`config.mk`:
```
export PLATFORM = ihp-sg13g2
export DESIGN_NAME = vram_arbiter_flat
export DESIGN_NICKNAME = d
export VERILOG_FILES = /design/src/rtl/vram_if.sv /design/src/rtl/vram_arbiter.sv /design/src/flat_wrapper.sv
export SDC_FILE = /design/constraint.sdc
export NUM_CORES = 1
export LEC_CHECK = 0
export ABC_AREA = 1
export BUFFER_PORTS_ARGS = -buffer_cell sg13g2_buf_2
export CORE_ASPECT_RATIO = 0.75
export CORE_UTILIZATION = 41
export DETAILED_ROUTE_END_ITERATION = 8
export PLACE_DENSITY = 0.81
export SETUP_SLACK_MARGIN = 0.05
export SLEW_MARGIN = 20
export SYNTH_ARGS = -nofsm -noshare
export SYNTH_HDL_FRONTEND = slang
export SYNTH_SLANG_ARGS = --single-unit
```
`constraint.sdc`:
```
create_clock -name clk -period 1.2 [get_ports clk]
set_input_delay 0.06 -clock clk [delete_from_list [all_inputs] [get_ports clk]]
set_output_delay 0.06 -clock clk [all_outputs]
set_load 0.03 [all_outputs]
```
`src/rtl/vram_if.sv`:
```
// Requester, store and frame-RAM signals shared between the VGA fetcher, vector memory stage and vram_arbiter.
// master = requesters plus RAM model side, slave = arbiter side.
interface vram_if #(
  parameter int ADDR_W = 17,
  parameter int DATA_W = 32
);
  logic              vga_req;
  logic [ADDR_W-1:0] vga_addr;
  logic              vga_gnt;
  logic [DATA_W-1:0] vga_rdata;
  logic              vga_rvalid;

  logic              ld_req;
  logic [ADDR_W-1:0] ld_addr;
  logic              ld_gnt;
  logic [DATA_W-1:0] ld_rdata;
  logic              ld_rvalid;

  logic                st_req;
  logic [ADDR_W-1:0]   st_addr;
  logic [DATA_W-1:0]   st_wdata;
  logic [DATA_W/8-1:0] st_be;
  logic                st_gnt;

  logic [ADDR_W-1:0]   mem_addr;
  logic                mem_we;
  logic [DATA_W/8-1:0] mem_be;
  logic [DATA_W-1:0]   mem_wdata;
  logic [DATA_W-1:0]   mem_rdata;

  modport master (
    output vga_req, vga_addr, ld_req, ld_addr, st_req, st_addr, st_wdata, st_be, mem_rdata,
    input  vga_gnt, vga_rdata, vga_rvalid, ld_gnt, ld_rdata, ld_rvalid, st_gnt,
           mem_addr, mem_we, mem_be, mem_wdata
  );

  modport slave (
    input  vga_req, vga_addr, ld_req, ld_addr, st_req, st_addr, st_wdata, st_be, mem_rdata,
    output vga_gnt, vga_rdata, vga_rvalid, ld_gnt, ld_rdata, ld_rvalid, st_gnt,
           mem_addr, mem_we, mem_be, mem_wdata
  );
endinterface

```
`src/rtl/vram_arbiter.sv`:
```
// Shares the single-port frame RAM: VGA has priority, a starvation counter forces a processor slot,
// load/store alternate round-robin. Grants are combinational; RAM access at N+1, rvalid at N+2.
module vram_arbiter #(
  parameter int ADDR_W     = 17,
  parameter int DATA_W     = 32,
  parameter int STARVE_MAX = 8
) (
  input logic  clk,
  input logic  rst,
  vram_if.slave bus
);
  localparam int BE_W = DATA_W / 8;
  localparam logic [7:0] STARVE_LIM = 8'(STARVE_MAX);

  typedef enum logic { RR_LD = 1'b0, RR_ST = 1'b1 } rr_t;
  typedef enum logic [1:0] { TAG_NONE = 2'd0, TAG_VGA = 2'd1, TAG_LD = 2'd2 } tag_t;

  rr_t               rr_last;
  tag_t              tag_q1;
  tag_t              tag_q2;
  logic [7:0]        starve_cnt;
  logic [ADDR_W-1:0] mem_addr_q;
  logic              mem_we_q;
  logic [BE_W-1:0]   mem_be_q;
  logic [DATA_W-1:0] mem_wdata_q;

  logic proc_req;
  logic forced;
  logic pick_ld;
  logic vga_gnt_c;
  logic ld_gnt_c;
  logic st_gnt_c;

  assign proc_req = bus.ld_req | bus.st_req;
  assign forced   = (starve_cnt == STARVE_LIM) && proc_req;
  // Load wins when alone or when store was the last processor grant.
  assign pick_ld  = bus.ld_req && (!bus.st_req || rr_last == RR_ST);

  always_comb begin
    vga_gnt_c = 1'b0;
    ld_gnt_c  = 1'b0;
    st_gnt_c  = 1'b0;
    if (!rst) begin
      if (!forced && bus.vga_req) begin
        vga_gnt_c = 1'b1;
      end else begin
        ld_gnt_c = pick_ld;
        st_gnt_c = bus.st_req && !pick_ld;
      end
    end
  end

  always_ff @(posedge clk) begin
    if (rst) begin
      rr_last     <= RR_ST;
      starve_cnt  <= 8'd0;
      tag_q1      <= TAG_NONE;
      tag_q2      <= TAG_NONE;
      mem_addr_q  <= '0;
      mem_we_q    <= 1'b0;
      mem_be_q    <= '0;
      mem_wdata_q <= '0;
    end else begin
      if (ld_gnt_c) begin
        rr_last <= RR_LD;
      end else if (st_gnt_c) begin
        rr_last <= RR_ST;
      end

      if (ld_gnt_c || st_gnt_c) begin
        starve_cnt <= 8'd0;
      end else if (vga_gnt_c && proc_req && starve_cnt != STARVE_LIM) begin
        starve_cnt <= starve_cnt + 8'd1;
      end

      tag_q2 <= tag_q1;
      tag_q1 <= vga_gnt_c ? TAG_VGA : (ld_gnt_c ? TAG_LD : TAG_NONE);

      mem_we_q <= st_gnt_c;
      mem_be_q <= st_gnt_c ? bus.st_be : '0;
      if (vga_gnt_c) begin
        mem_addr_q <= bus.vga_addr;
      end else if (ld_gnt_c) begin
        mem_addr_q <= bus.ld_addr;
      end else if (st_gnt_c) begin
        mem_addr_q  <= bus.st_addr;
        mem_wdata_q <= bus.st_wdata;
      end
    end
  end

  assign bus.vga_gnt    = vga_gnt_c;
  assign bus.ld_gnt     = ld_gnt_c;
  assign bus.st_gnt     = st_gnt_c;
  assign bus.mem_addr   = mem_addr_q;
  assign bus.mem_we     = mem_we_q;
  assign bus.mem_be     = mem_be_q;
  assign bus.mem_wdata  = mem_wdata_q;
  assign bus.vga_rvalid = (tag_q2 == TAG_VGA);
  assign bus.ld_rvalid  = (tag_q2 == TAG_LD);
  assign bus.vga_rdata  = bus.mem_rdata;
  assign bus.ld_rdata   = bus.mem_rdata;
endmodule

```
`src/flat_wrapper.sv`:
```
// flat-port wrapper written by rule: the top's interface ports become plain ports
module vram_arbiter_flat 
#(
  parameter int ADDR_W     = 17,
  parameter int DATA_W     = 32,
  parameter int STARVE_MAX = 8
)
  (clk, rst, bus_vga_req, bus_vga_addr, bus_ld_req, bus_ld_addr, bus_st_req, bus_st_addr, bus_st_wdata, bus_st_be, bus_mem_rdata, bus_vga_gnt, bus_vga_rdata, bus_vga_rvalid, bus_ld_gnt, bus_ld_rdata, bus_ld_rvalid, bus_st_gnt, bus_mem_addr, bus_mem_we, bus_mem_be, bus_mem_wdata);
  vram_if #(.ADDR_W(ADDR_W), .DATA_W(DATA_W)) bus_i ();
  input logic clk;
  input logic rst;
  input wire logic [$bits(bus_i.vga_req)-1:0] bus_vga_req;
  input wire logic [$bits(bus_i.vga_addr)-1:0] bus_vga_addr;
  input wire logic [$bits(bus_i.ld_req)-1:0] bus_ld_req;
  input wire logic [$bits(bus_i.ld_addr)-1:0] bus_ld_addr;
  input wire logic [$bits(bus_i.st_req)-1:0] bus_st_req;
  input wire logic [$bits(bus_i.st_addr)-1:0] bus_st_addr;
  input wire logic [$bits(bus_i.st_wdata)-1:0] bus_st_wdata;
  input wire logic [$bits(bus_i.st_be)-1:0] bus_st_be;
  input wire logic [$bits(bus_i.mem_rdata)-1:0] bus_mem_rdata;
  output wire logic [$bits(bus_i.vga_gnt)-1:0] bus_vga_gnt;
  output wire logic [$bits(bus_i.vga_rdata)-1:0] bus_vga_rdata;
  output wire logic [$bits(bus_i.vga_rvalid)-1:0] bus_vga_rvalid;
  output wire logic [$bits(bus_i.ld_gnt)-1:0] bus_ld_gnt;
  output wire logic [$bits(bus_i.ld_rdata)-1:0] bus_ld_rdata;
  output wire logic [$bits(bus_i.ld_rvalid)-1:0] bus_ld_rvalid;
  output wire logic [$bits(bus_i.st_gnt)-1:0] bus_st_gnt;
  output wire logic [$bits(bus_i.mem_addr)-1:0] bus_mem_addr;
  output wire logic [$bits(bus_i.mem_we)-1:0] bus_mem_we;
  output wire logic [$bits(bus_i.mem_be)-1:0] bus_mem_be;
  output wire logic [$bits(bus_i.mem_wdata)-1:0] bus_mem_wdata;
  assign bus_i.vga_req = bus_vga_req;
  assign bus_i.vga_addr = bus_vga_addr;
  assign bus_i.ld_req = bus_ld_req;
  assign bus_i.ld_addr = bus_ld_addr;
  assign bus_i.st_req = bus_st_req;
  assign bus_i.st_addr = bus_st_addr;
  assign bus_i.st_wdata = bus_st_wdata;
  assign bus_i.st_be = bus_st_be;
  assign bus_i.mem_rdata = bus_mem_rdata;
  assign bus_vga_gnt = bus_i.vga_gnt;
  assign bus_vga_rdata = bus_i.vga_rdata;
  assign bus_vga_rvalid = bus_i.vga_rvalid;
  assign bus_ld_gnt = bus_i.ld_gnt;
  assign bus_ld_rdata = bus_i.ld_rdata;
  assign bus_ld_rvalid = bus_i.ld_rvalid;
  assign bus_st_gnt = bus_i.st_gnt;
  assign bus_mem_addr = bus_i.mem_addr;
  assign bus_mem_we = bus_i.mem_we;
  assign bus_mem_be = bus_i.mem_be;
  assign bus_mem_wdata = bus_i.mem_wdata;
  vram_arbiter #(.ADDR_W(ADDR_W), .DATA_W(DATA_W), .STARVE_MAX(STARVE_MAX)) u_core (.clk(clk), .rst(rst), .bus(bus_i));
endmodule
```
==> results of run 1 <==
## final cells by class
class	count	area share [%]
clock buffers	17	7.12
clock inverters	13	0.672
inverters	51	3.12
multi-input cells	235	21.0
tie cells	67	4.62
flip-flops and latches	67	31.3
repair buffers	292	32.1
## worst min-delay path, stage by stage
cell      delay, ns
buf_2          0.05
nand2b_1       0.07
nand2_1        0.04
a21oi_1        0.05
## sequential cells by signal (all words and copies together) (netlist names)
signal	cells
u_core.bus.mem_addr	17
u_core.bus.mem_be	4
u_core.tag_q1	2
u_core.bus.mem_we	1
u_core.bus.mem_wdata	32
u_core.rr_last	1
u_core.tag_q2	2
u_core.starve_cnt	8
## what timing repair did
action,in CTS,in global routing
endpoints found under the hold margin,40,0
setup buffers,19,20
pin swaps,7,9
hold buffers,44,0
gates resized for setup,62,57
setup endpoints to repair,65,65
## power by group
part	switching, mW	total (mW)	internal (mW)
clock network	0.829	2.85	2.02
registers	0.0445	3.23	3.19
logic	0.467	0.913	0.447
## worst max path at each step
stage / from / endpoint / slack (ns) / cells past startpoint
global route: u_core.starve_cnt[7]$_SDFFE_PP0P_ / u_core.bus.mem_addr[4]$_SDFFE_PP0P_ / -0.35 / 15
CTS: u_core.starve_cnt[0]$_SDFFE_PP0P_ / bus_st_gnt / -0.13 / 12
global placement: u_core.starve_cnt[1]$_SDFFE_PP0P_ / u_core.bus.mem_wdata[17]$_SDFFE_PP0P_ / -0.006 / 12
floorplan: u_core.starve_cnt[6]$_SDFFE_PP0P_ / u_core.bus.mem_addr[0]$_SDFFE_PP0P_ / 0.06 / 10
finish: u_core.starve_cnt[0]$_SDFFE_PP0P_ / u_core.bus.mem_addr[7]$_SDFFE_PP0P_ / -0.25 / 15
detailed placement: u_core.starve_cnt[4]$_SDFFE_PP0P_ / u_core.bus.mem_wdata[17]$_SDFFE_PP0P_ / -0.07 / 11
## per-layer routing
metal / wire (um) / part of all wire (%) / track usage, %
Metal5: 0 / 0 / 0
Metal3: 6970 / 38 / 13.0
Metal4: 918 / 5.0 / 0.232
Metal2: 10400 / 57 / 24.3
## stage by stage
step / hold slack [ns] / instance area, um^2
global route: 0.0280 / 10500
global placement: 0.120 / 8010
finish: 0.0239 / 10500
detailed placement: 0.120 / 8010
floorplan: 0.150 / 6880
CTS: 0.00548 / 10000
## logic make-up after synthesis
group / after synthesis / share of synthesized area [%]
buffers and inverters: 139 / 15.9
AO/OA/AOI/OAI: 110 / 15.6
XOR/XNOR: 2 / 0.454
flip-flops: 67 / 51.3
AND/OR/NAND/NOR: 123 / 16.6
other: 1 / 0.113
## cells in the final DEF, fill, tap and decap left out, types with 11 or more instances in the layout
| master | n |
|---|---|
| buf_2 | 168 |
| nand2_2 | 11 |
| dlygate4sd3_1 | 44 |
| nand4_1 | 13 |
| a21oi_1 | 51 |
| nand2_1 | 34 |
| nand2b_1 | 14 |
| buf_1 | 50 |
| inv_1 | 56 |
| dfrbpq_1 | 61 |
| buf_8 | 25 |
| tiehi | 67 |
| buf_16 | 20 |
| o21ai_1 | 53 |
| nand3_1 | 15 |
==> flow_metrics.py, run 1 <==
metrics = {
    "synth": {
        "synth-main-ff-cell": "dfrbpq_1",
        "synth.top_cell.area_share_pct": 51.3,
        "syn_area_um2": 6400,
        "post-synth-top-count-cell": "buf_1",
        "yosysWarnings": 1,
        "synth-seq-cells": 67,
        "netlist_top_cells_count": "73 x buf_1, 67 x dfrbpq_1, 57 x a21oi_1, 53 x o21ai_1, 49 x inv_1",
        "synthCells": 442,
        "synth_top_area_cell": "dfrbpq_1",
        "synth_area_per_cell_um2": 14.5,
        "synth_cell_type_count": 24,
        "ys_seq_area_share_pct": 51.3,
        "synth_area_leaders": "dfrbpq_1 51%, buf_1 8.3%, a21oi_1 8.1%",
    },
    "clock_network": {
        "numClockSinks": 67,
        "cts_tree": "done",
        "clockBufferDepth": 2,
        "clk_latency_ns": 0.29,
        "numCtsBuffers": 17,
        "cts_htree_levels": 4,
        "path_clk_slew_ns": 0.03,
        "cts_root_buffer": "buf_8",
    },
    "final_layout": {
        "finalNonFillerCells": 742,
        "final_nets": 855,
        "final_layout_size_suffix_gt1_share_pct": 35.4,
        "fillCellCount": 671,
        "synthToLayoutAreaGrowth_pct": 64.4,
        "antenna_cells": 0,
        "multi_input_area_um2": 2210,
        "final_core_util_pct": 69.0,
        "seq_area_um2": 3290,
    },
    "floorplan": {
        "coreArea_um2": 15200,
        "die_area_um2": 25700,
        "pin_count": 247,
        "die_w_um": 179,
        "die_y_um": 143,
        "initial_utilization_pct": 42.0,
        "tap_cells": 0,
        "row_count": 28,
    },
    "critical_path": {
        "worstPathArrival_ns": 1.62,
        "crit_type": "flop to flop",
        "cpPeakStageDelay_ns": 0.18,
        "critPathBufInv": 6,
        "cp.required_ns": 1.37,
        "start_kind": "flop",
        "reg2reg_to": "u_core.bus.mem_addr[7]$_SDFFE_PP0P_",
        "crit_chain": "nor2_2 > nand2_1 > nor2b_1 > nand2_2 > nand2_2 > buf_1 > buf_2 > nor2_2 > buf_1 > inv_2 > nand2_2 > buf_8 > buf_8 > o21ai_1 > a21oi_1",
        "cpMaxStageDelayCell": "dfrbpq_2",
        "cp_max_fo": 4,
        "r2r_start": "u_core.starve_cnt[0]$_SDFFE_PP0P_",
        "crit_path_end_kind": "flop",
        "r2r_setup_slack_ns": -0.25,
        "ff2ff_path_depth": 15,
        "cp_common_cell": "nand2_2",
        "path_delay_family": "simple AND/OR/NAND/NOR gates",
    },
    "placement": {
        "dp_cells": 631,
        "dp.final_hpwl_mm": 12.7,
        "io_buffers": 150,
        "post-place-ws_ns": -0.0669,
        "gp_congestion": 0.585,
    },
    "sta": {
        "timing.final.max_slew_violations": 0,
        "tightest_slew_ns": 0.197,
        "max_slew_margin_pct": 92.1,
        "setup_viol": 65,
        "final.setup.worst_slack_ns": -0.251,
        "fin_crit_sh_pct": 121,
        "hold_violations": 0,
        "final.setup_skew_ns": 0.00250,
        "rsz0062_at_grt": "yes",
        "fmax_mhz": 689,
        "fin_tns_setup_ns": -11.23,
        "drv_fanout": 1,
        "period_needed_ns": 1.45,
    },
    "hold_path": {
        "min_from": "bus_vga_addr[12]",
        "min-delay-path-class": "input pin to flop",
        "holdPathEnd": "u_core.bus.mem_addr[12]$_SDFFE_PP0P_",
        "hold_depth": 4,
    },
    "global_routing": {
        "grt.total_usage_pct": 9.05,
        "grt_max_degree": 17,
        "antenna_found_initial": 0,
        "grt_pass1_wl_mm": 26.0,
        "grt_overflow": 0,
        "grt_pass1_vias": 3882,
    },
    "flow_run": {
        "cap_viol_max_count": 0,
    },
    "run_status": {
        "violations": "fanout limit, setup timing",
        "status": "finished, violations left",
    },
    "routing": {
        "avgViaCountPerCell": 5.20,
        "drt-total-wl_mm": 18.3,
        "wl_per_cell_um": 24.7,
        "drt_iter0_drc": 287,
        "antenna_left": 0,
        "vias": 3860,
        "drc": 0,
        "first_pass_iters": 4,
    },
    "power_and_ir_drop": {
        "leakagePower_nw": 406,
        "ir_worst_vdd_mv": 8.66,
        "fin_total_pwr_mw": 7.00,
        "power-per-cell-area_nw_per_um2": 665,
    },
}
Note: power is estimated with default switching activity, not from simulation.
==> run 2: changes to the inputs <==
CORE_ASPECT_RATIO = 0.5   (was 0.75)
GPL_ROUTABILITY_DRIVEN = 0   (was not set)
SKIP_LAST_GASP = 1   (was not set)
==> run 2 against run 1 <==
The flow still finishes with violations (fanout limit, setup timing). Sequential power is essentially flat. Critical path depth stayed put. Die area increased by 1.7%. Core utilization up 1.8 points. Cell count is 1.6% lower. Combinational power rose by 8.1%. Power is 1.1% higher. Clock skew grew 0.0065 ns. Critical endpoint is now u_core.bus.mem_wdata[2]$_SDFFE_PP0P_.
==> flow_metrics.py, run 2 (synthesized netlist as in run 1, its figures left out) <==
metrics = {
    "routing": {
        "metal2Wirelength_mm": 10.9,
        "top_layer": "Metal4",
        "drc": 0,
        "drt-total-wl_mm": 18.1,
        "antenna_left": 0,
        "first_pass_iters": 4,
        "avgViaCountPerCell": 5.25,
        "wl_per_cell_um": 24.7,
        "wl_metal3_mm": 6.41,
        "vias": 3833,
        "drt_iter0_drc": 242,
        "wl_metal4_um": 756,
    },
    "final_layout": {
        "final_nets": 843,
        "stdcell_area_um2": 10900,
        "largest_reg_flops": 32,
        "final_layout_size_suffix_gt1_share_pct": 34.8,
        "final_common_cell": "buf_2",
        "final_core_util_pct": 70.9,
        "synthToLayoutAreaGrowth_pct": 69.7,
        "antenna_cells": 0,
        "final_cell_mix": "157 x buf_2, 67 x dfrbpq_1, 67 x tiehi, 56 x inv_1, 53 x o21ai_1",
    },
    "global_routing": {
        "grt_overflow": 0,
        "grt.total_usage_pct": 8.64,
        "antenna_found_initial": 0,
        "grt_pass1_vias": 3700,
        "grt_max_degree": 17,
        "grt_pass1_wl_mm": 25.6,
    },
    "placement": {
        "dp.final_hpwl_mm": 12.4,
        "io_buffers": 150,
        "placed_cell_area_um2": 8070,
    },
    "sta": {
        "final.setup_skew_ns": 0.00902,
        "rsz0062_at_grt": "yes",
        "fin_crit_sh_pct": 114,
        "max_slew_margin_pct": 92.2,
        "tightest_slew_ns": 0.195,
        "hold_violations": 0,
        "drv_fanout": 1,
        "setup_viol": 63,
        "timing.final.max_slew_violations": 0,
        "period_needed_ns": 1.37,
        "final.setup.worst_slack_ns": -0.173,
        "fmax_mhz": 728,
    },
    "flow_run": {
        "cap_viol_max_count": 0,
    },
    "hold_path": {
        "min-delay-path-class": "input pin to flop",
    },
    "critical_path": {
        "worstPathArrival_ns": 1.53,
        "cp.required_ns": 1.36,
        "crit_type": "flop to flop",
        "cp_max_fo": 7,
        "start_kind": "flop",
        "crit_path_end_kind": "flop",
    },
    "power_and_ir_drop": {
        "ir_worst_vdd_mv": 29.1,
        "leakagePower_nw": 407,
        "power-per-cell-area_nw_per_um2": 652,
    },
    "floorplan": {
        "die_area_um2": 26100,
        "initial_utilization_pct": 41.8,
        "row_count": 23,
        "die_y_um": 123,
        "die_w_um": 212,
        "pin_count": 247,
        "tap_cells": 0,
        "coreArea_um2": 15300,
    },
    "clock_network": {
        "numClockSinks": 67,
        "cts_root_buffer": "buf_8",
        "clockBufferDepth": 2,
        "cts_tree": "done",
        "numCtsBuffers": 17,
        "cts_htree_levels": 4,
        "path_clk_slew_ns": 0.03,
        "clk_latency_ns": 0.29,
    },
    "run_status": {
        "violations": "fanout limit, setup timing",
        "status": "finished, violations left",
    },
}
run 2: cell count changes in the layout (fill, tap and decap cells not counted), sizes merged:
cell / previous run / this run
buf: 265 / 254
dlygate4sd3: 44 / 43
run 2: worst max-delay path: stages (launching register included):
cell and delay, ns:
dfrbpq_1 0.18, nor2_2 0.06, nand2_1 0.06, nor2b_1 0.09, nand2_2 0.07, nand2_2 0.05
nand2_2 0.06, nor2b_2 0.07, nand2_2 0.06, buf_8 0.09, buf_16 0.07, buf_16 0.07
buf_2 0.09, buf_16 0.08, buf_16 0.07, a21oi_1 0.07
run 2: what timing repair did:
item,in CTS,in global routing
gates resized for setup,57,68
pin swaps,7,12
hold buffers,43,0
endpoints found under the hold margin,39,0
setup buffers,24,13
setup endpoints to repair,57,67
run 2: through the flow:
stage | setup slack (ns) | hold WS, ns | total power, mW | setup TNS, ns | instances
floorplan | 0.0639 | 0.150 | 3.76 | 0 | 508
global placement | -0.00549 | 0.120 | 3.90 | -0.0101 | 627
detailed placement | -0.0872 | 0.120 | 3.92 | -1.64 | 627
CTS | -0.181 | 0.000374 | 6.96 | -7.85 | 721
global route | -0.279 | 0.0245 | 7.28 | -13.89 | 730
finish | -0.173 | 0.0137 | 7.08 | -7.25 | 730
run 2: area by class of cell:
cell class                      instances  area, um^2
Fill cell                             621        4460
Timing Repair Buffer                  280        3740
Sequential cell                        67        3280
Multi-Input combinational cell        235        2210
Clock buffer                           17         749
Tie cell                               67         486
Inverter                               51         321
Clock inverter                         13        70.8
run 2: final timing paths:
kind | to | slack, ns | from | cells past startpoint
worst min register to register | u_core.tag_q2[0]$_SDFF_PP0_ | 0.26 | u_core.tag_q1[0]$_SDFF_PP0_ | 1
worst min-delay path | u_core.bus.mem_addr[1]$_SDFFE_PP0P_ | 0.01 | bus_st_addr[1] | 3
worst max register to register | u_core.bus.mem_wdata[2]$_SDFFE_PP0P_ | -0.17 | u_core.starve_cnt[7]$_SDFFE_PP0P_ | 15
worst max-delay path | u_core.bus.mem_wdata[2]$_SDFFE_PP0P_ | -0.17 | u_core.starve_cnt[7]$_SDFFE_PP0P_ | 15
run 2: power breakdown:
part	internal, mW	switching [mW]
logic	0.513	0.475
registers	3.19	0.0434
clock network	2.02	0.834
run 2: per-layer routing:
metal   vias up  GRT usage [%]
Metal2     1786           25.3
Metal4        0         0.0171
Metal5        -              0
Metal3      122           11.0
Metal1     1925              -
==> run 3: changes to the inputs <==
ABC_AREA = not set   (was 1)
PLACE_DENSITY = 0.8   (was 0.81)
==> run 3 against run 2 <==
The flow still finishes with violations (fanout limit, setup timing). Die area rose by 2.1%. Register-to-register slack better by 0.13 ns. Sequential power is 2% lower. Highest routed layer is now Metal5.
==> flow_metrics.py, run 3 <==
metrics = {
    "run_status": {
        "status": "finished, violations left",
        "violations": "fanout limit, setup timing",
    },
    "floorplan": {
        "die_y_um": 125,
        "coreArea_um2": 15500,
        "row_count": 23,
        "die_area_um2": 26700,
        "die_w_um": 214,
        "initial_utilization_pct": 42.4,
        "tap_cells": 0,
        "pin_count": 247,
    },
    "clock_network": {
        "clockBufferDepth": 2,
        "cts_htree_levels": 4,
        "clk_latency_ns": 0.29,
        "cts_root_buffer": "buf_8",
        "numClockSinks": 67,
        "cts_tree": "done",
        "numCtsBuffers": 17,
        "path_clk_slew_ns": 0.03,
    },
    "routing": {
        "drc": 0,
        "metal2Wirelength_mm": 11.7,
        "vias": 3913,
        "top_layer": "Metal5",
        "first_pass_iters": 5,
        "drt_iter0_drc": 320,
        "wl_metal3_mm": 6.79,
        "avgViaCountPerCell": 5.54,
        "wl_metal4_mm": 1.33,
        "antenna_left": 0,
        "wl_per_cell_um": 28.1,
        "drt-total-wl_mm": 19.9,
    },
    "synth": {
        "synth_area_leaders": "dfrbpq_1 50%, nand2_1 9.1%, buf_1 7.5%",
        "ys_seq_area_share_pct": 49.9,
        "synth_area_per_cell_um2": 15.5,
        "synth.top_cell.area_share_pct": 49.9,
        "synth-seq-cells": 67,
        "post-synth-top-count-cell": "nand2_1",
        "netlist_top_cells_count": "82 x nand2_1, 68 x buf_1, 67 x dfrbpq_1, 35 x a21oi_1, 30 x inv_1",
        "syn_area_um2": 6580,
        "synthCells": 423,
        "synth_cell_type_count": 34,
        "yosysWarnings": 1,
        "synth_top_area_cell": "dfrbpq_1",
        "synth-main-ff-cell": "dfrbpq_1",
    },
    "power_and_ir_drop": {
        "ir_worst_vdd_mv": 17.9,
        "power-per-cell-area_nw_per_um2": 624,
        "fin_total_pwr_mw": 6.80,
        "leakagePower_nw": 408,
    },
    "final_layout": {
        "largest_reg_flops": 32,
        "final_layout_size_suffix_gt1_share_pct": 39.4,
        "final_common_cell": "buf_2",
        "final_cell_mix": "152 x buf_2, 67 x tiehi, 64 x dfrbpq_1, 53 x dlygate4sd3_1, 43 x inv_1",
        "antenna_cells": 0,
        "stdcell_area_um2": 10900,
        "finalNonFillerCells": 706,
        "synthToLayoutAreaGrowth_pct": 65.8,
        "final_nets": 819,
    },
    "sta": {
        "fin_tns_setup_ns": -0.474,
        "fin_crit_sh_pct": 105,
        "final.setup_skew_ns": 0.00680,
        "setup_viol": 26,
        "timing.final.max_slew_violations": 0,
        "final.setup.worst_slack_ns": -0.0617,
        "period_needed_ns": 1.26,
        "fmax_mhz": 793,
        "max_slew_margin_pct": 89.6,
        "drv_fanout": 1,
        "tightest_slew_ns": 0.260,
        "hold_violations": 0,
        "rsz0062_at_grt": "yes",
    },
    "global_routing": {
        "grt_max_degree": 17,
        "grt.total_usage_pct": 8.89,
        "grt_pass1_vias": 3702,
        "grt_pass1_wl_mm": 26.8,
        "grt_overflow": 0,
        "antenna_found_initial": 0,
    },
    "critical_path": {
        "worstPathArrival_ns": 1.20,
        "path_delay_family": "simple AND/OR/NAND/NOR gates",
        "start_kind": "flop",
        "crit_type": "flop to output port",
        "critPathBufInv": 4,
        "crit_path_end_kind": "output port",
        "r2r_setup_slack_ns": -0.04,
        "crit_chain": "nor4_2 > and4_1 > o21ai_1 > buf_4 > inv_8 > buf_16 > buf_16",
        "cpPeakStageDelay_ns": 0.20,
        "cp_common_cell": "buf_16",
        "cp_max_fo": 5,
        "cpMaxStageDelayCell": "and4_1",
        "cp.required_ns": 1.14,
    },
    "placement": {
        "io_buffers": 150,
        "placed_cell_area_um2": 8050,
        "dp_cells": 598,
        "dp.final_hpwl_mm": 12.6,
        "post-place-ws_ns": -0.0288,
    },
    "hold_path": {
        "min-delay-path-class": "input pin to flop",
    },
    "flow_run": {
        "cap_viol_max_count": 0,
    },
}
-- run 3: cells by family (layout without fill, tap and decap cells) --
logic type                Yosys count  in the layout  share of synthesized area (%)
AOI/OAI and AO/OA                  82             82                           12.8
muxes                              13             13                           3.59
DFF                                67             67                           49.9
xor gates and xnor gates            7              7                           1.55
other                               1             67                          0.110
buffers and inverters             117            334                           15.1
and+or+nand+nor                   136            136                           17.0
-- run 3: stage by stage --
step,hold WS [ns],util [%]
global placement,0.120,51.9
global route,0.0202,70.2
floorplan,0.147,-
detailed placement,0.120,51.9
finish,0.0111,70.2
CTS,0.000991,65.3
-- run 3: metal layers --
metal   track usage, %  up-vias
Metal1               -     1871
Metal2            26.3     1841
Metal3            10.7      199
Metal4           0.383        2
Metal5               0        -
-- run 3: path summary, 6_finish.rpt --
path | startpoint | to | depth (start not counted)
setup / recovery | u_core.starve_cnt[2]$_SDFFE_PP0P_ | bus_st_gnt | 7
setup reg to reg | u_core.starve_cnt[2]$_SDFFE_PP0P_ | u_core.bus.mem_addr[4]$_SDFFE_PP0P_ | 8
hold reg to reg | u_core.tag_q1[0]$_SDFF_PP0_ | u_core.tag_q2[0]$_SDFF_PP0_ | 1
hold / removal | bus_st_addr[13] | u_core.bus.mem_addr[13]$_SDFFE_PP0P_ | 3
-- run 3: layout make-up --
| cell class | instances | area, um^2 |
|---|---|---|
| Sequential cell | 67 | 3290 |
| Fill cell | 656 | 4620 |
| Clock inverter | 13 | 70.8 |
| Multi-Input combinational cell | 238 | 2610 |
| Timing Repair Buffer | 272 | 3500 |
| Tie cell | 67 | 486 |
| Inverter | 32 | 200 |
| Clock buffer | 17 | 749 |
-- run 3: power breakdown --
part | internal [mW] | switching (mW)
Clock | 2.02 | 0.878
Combinational | 0.392 | 0.349
Sequential | 3.12 | 0.0329
-- run 3: what timing repair did --
action / in CTS / in global routing
cloned: 0 / 0
endpoints found under the setup margin: 45 / 64
endpoints found under the hold margin: 52 / 1
gates resized for setup: 34 / 96
pin swaps: 21 / 36
hold buffers: 52 / 1
setup buffers: 16 / 9
-- run 3: tightest hold or removal path, cell delays in order --
cell and delay, ns:
buf_2 0.06, a221oi_1 0.10, nor4_1 0.05
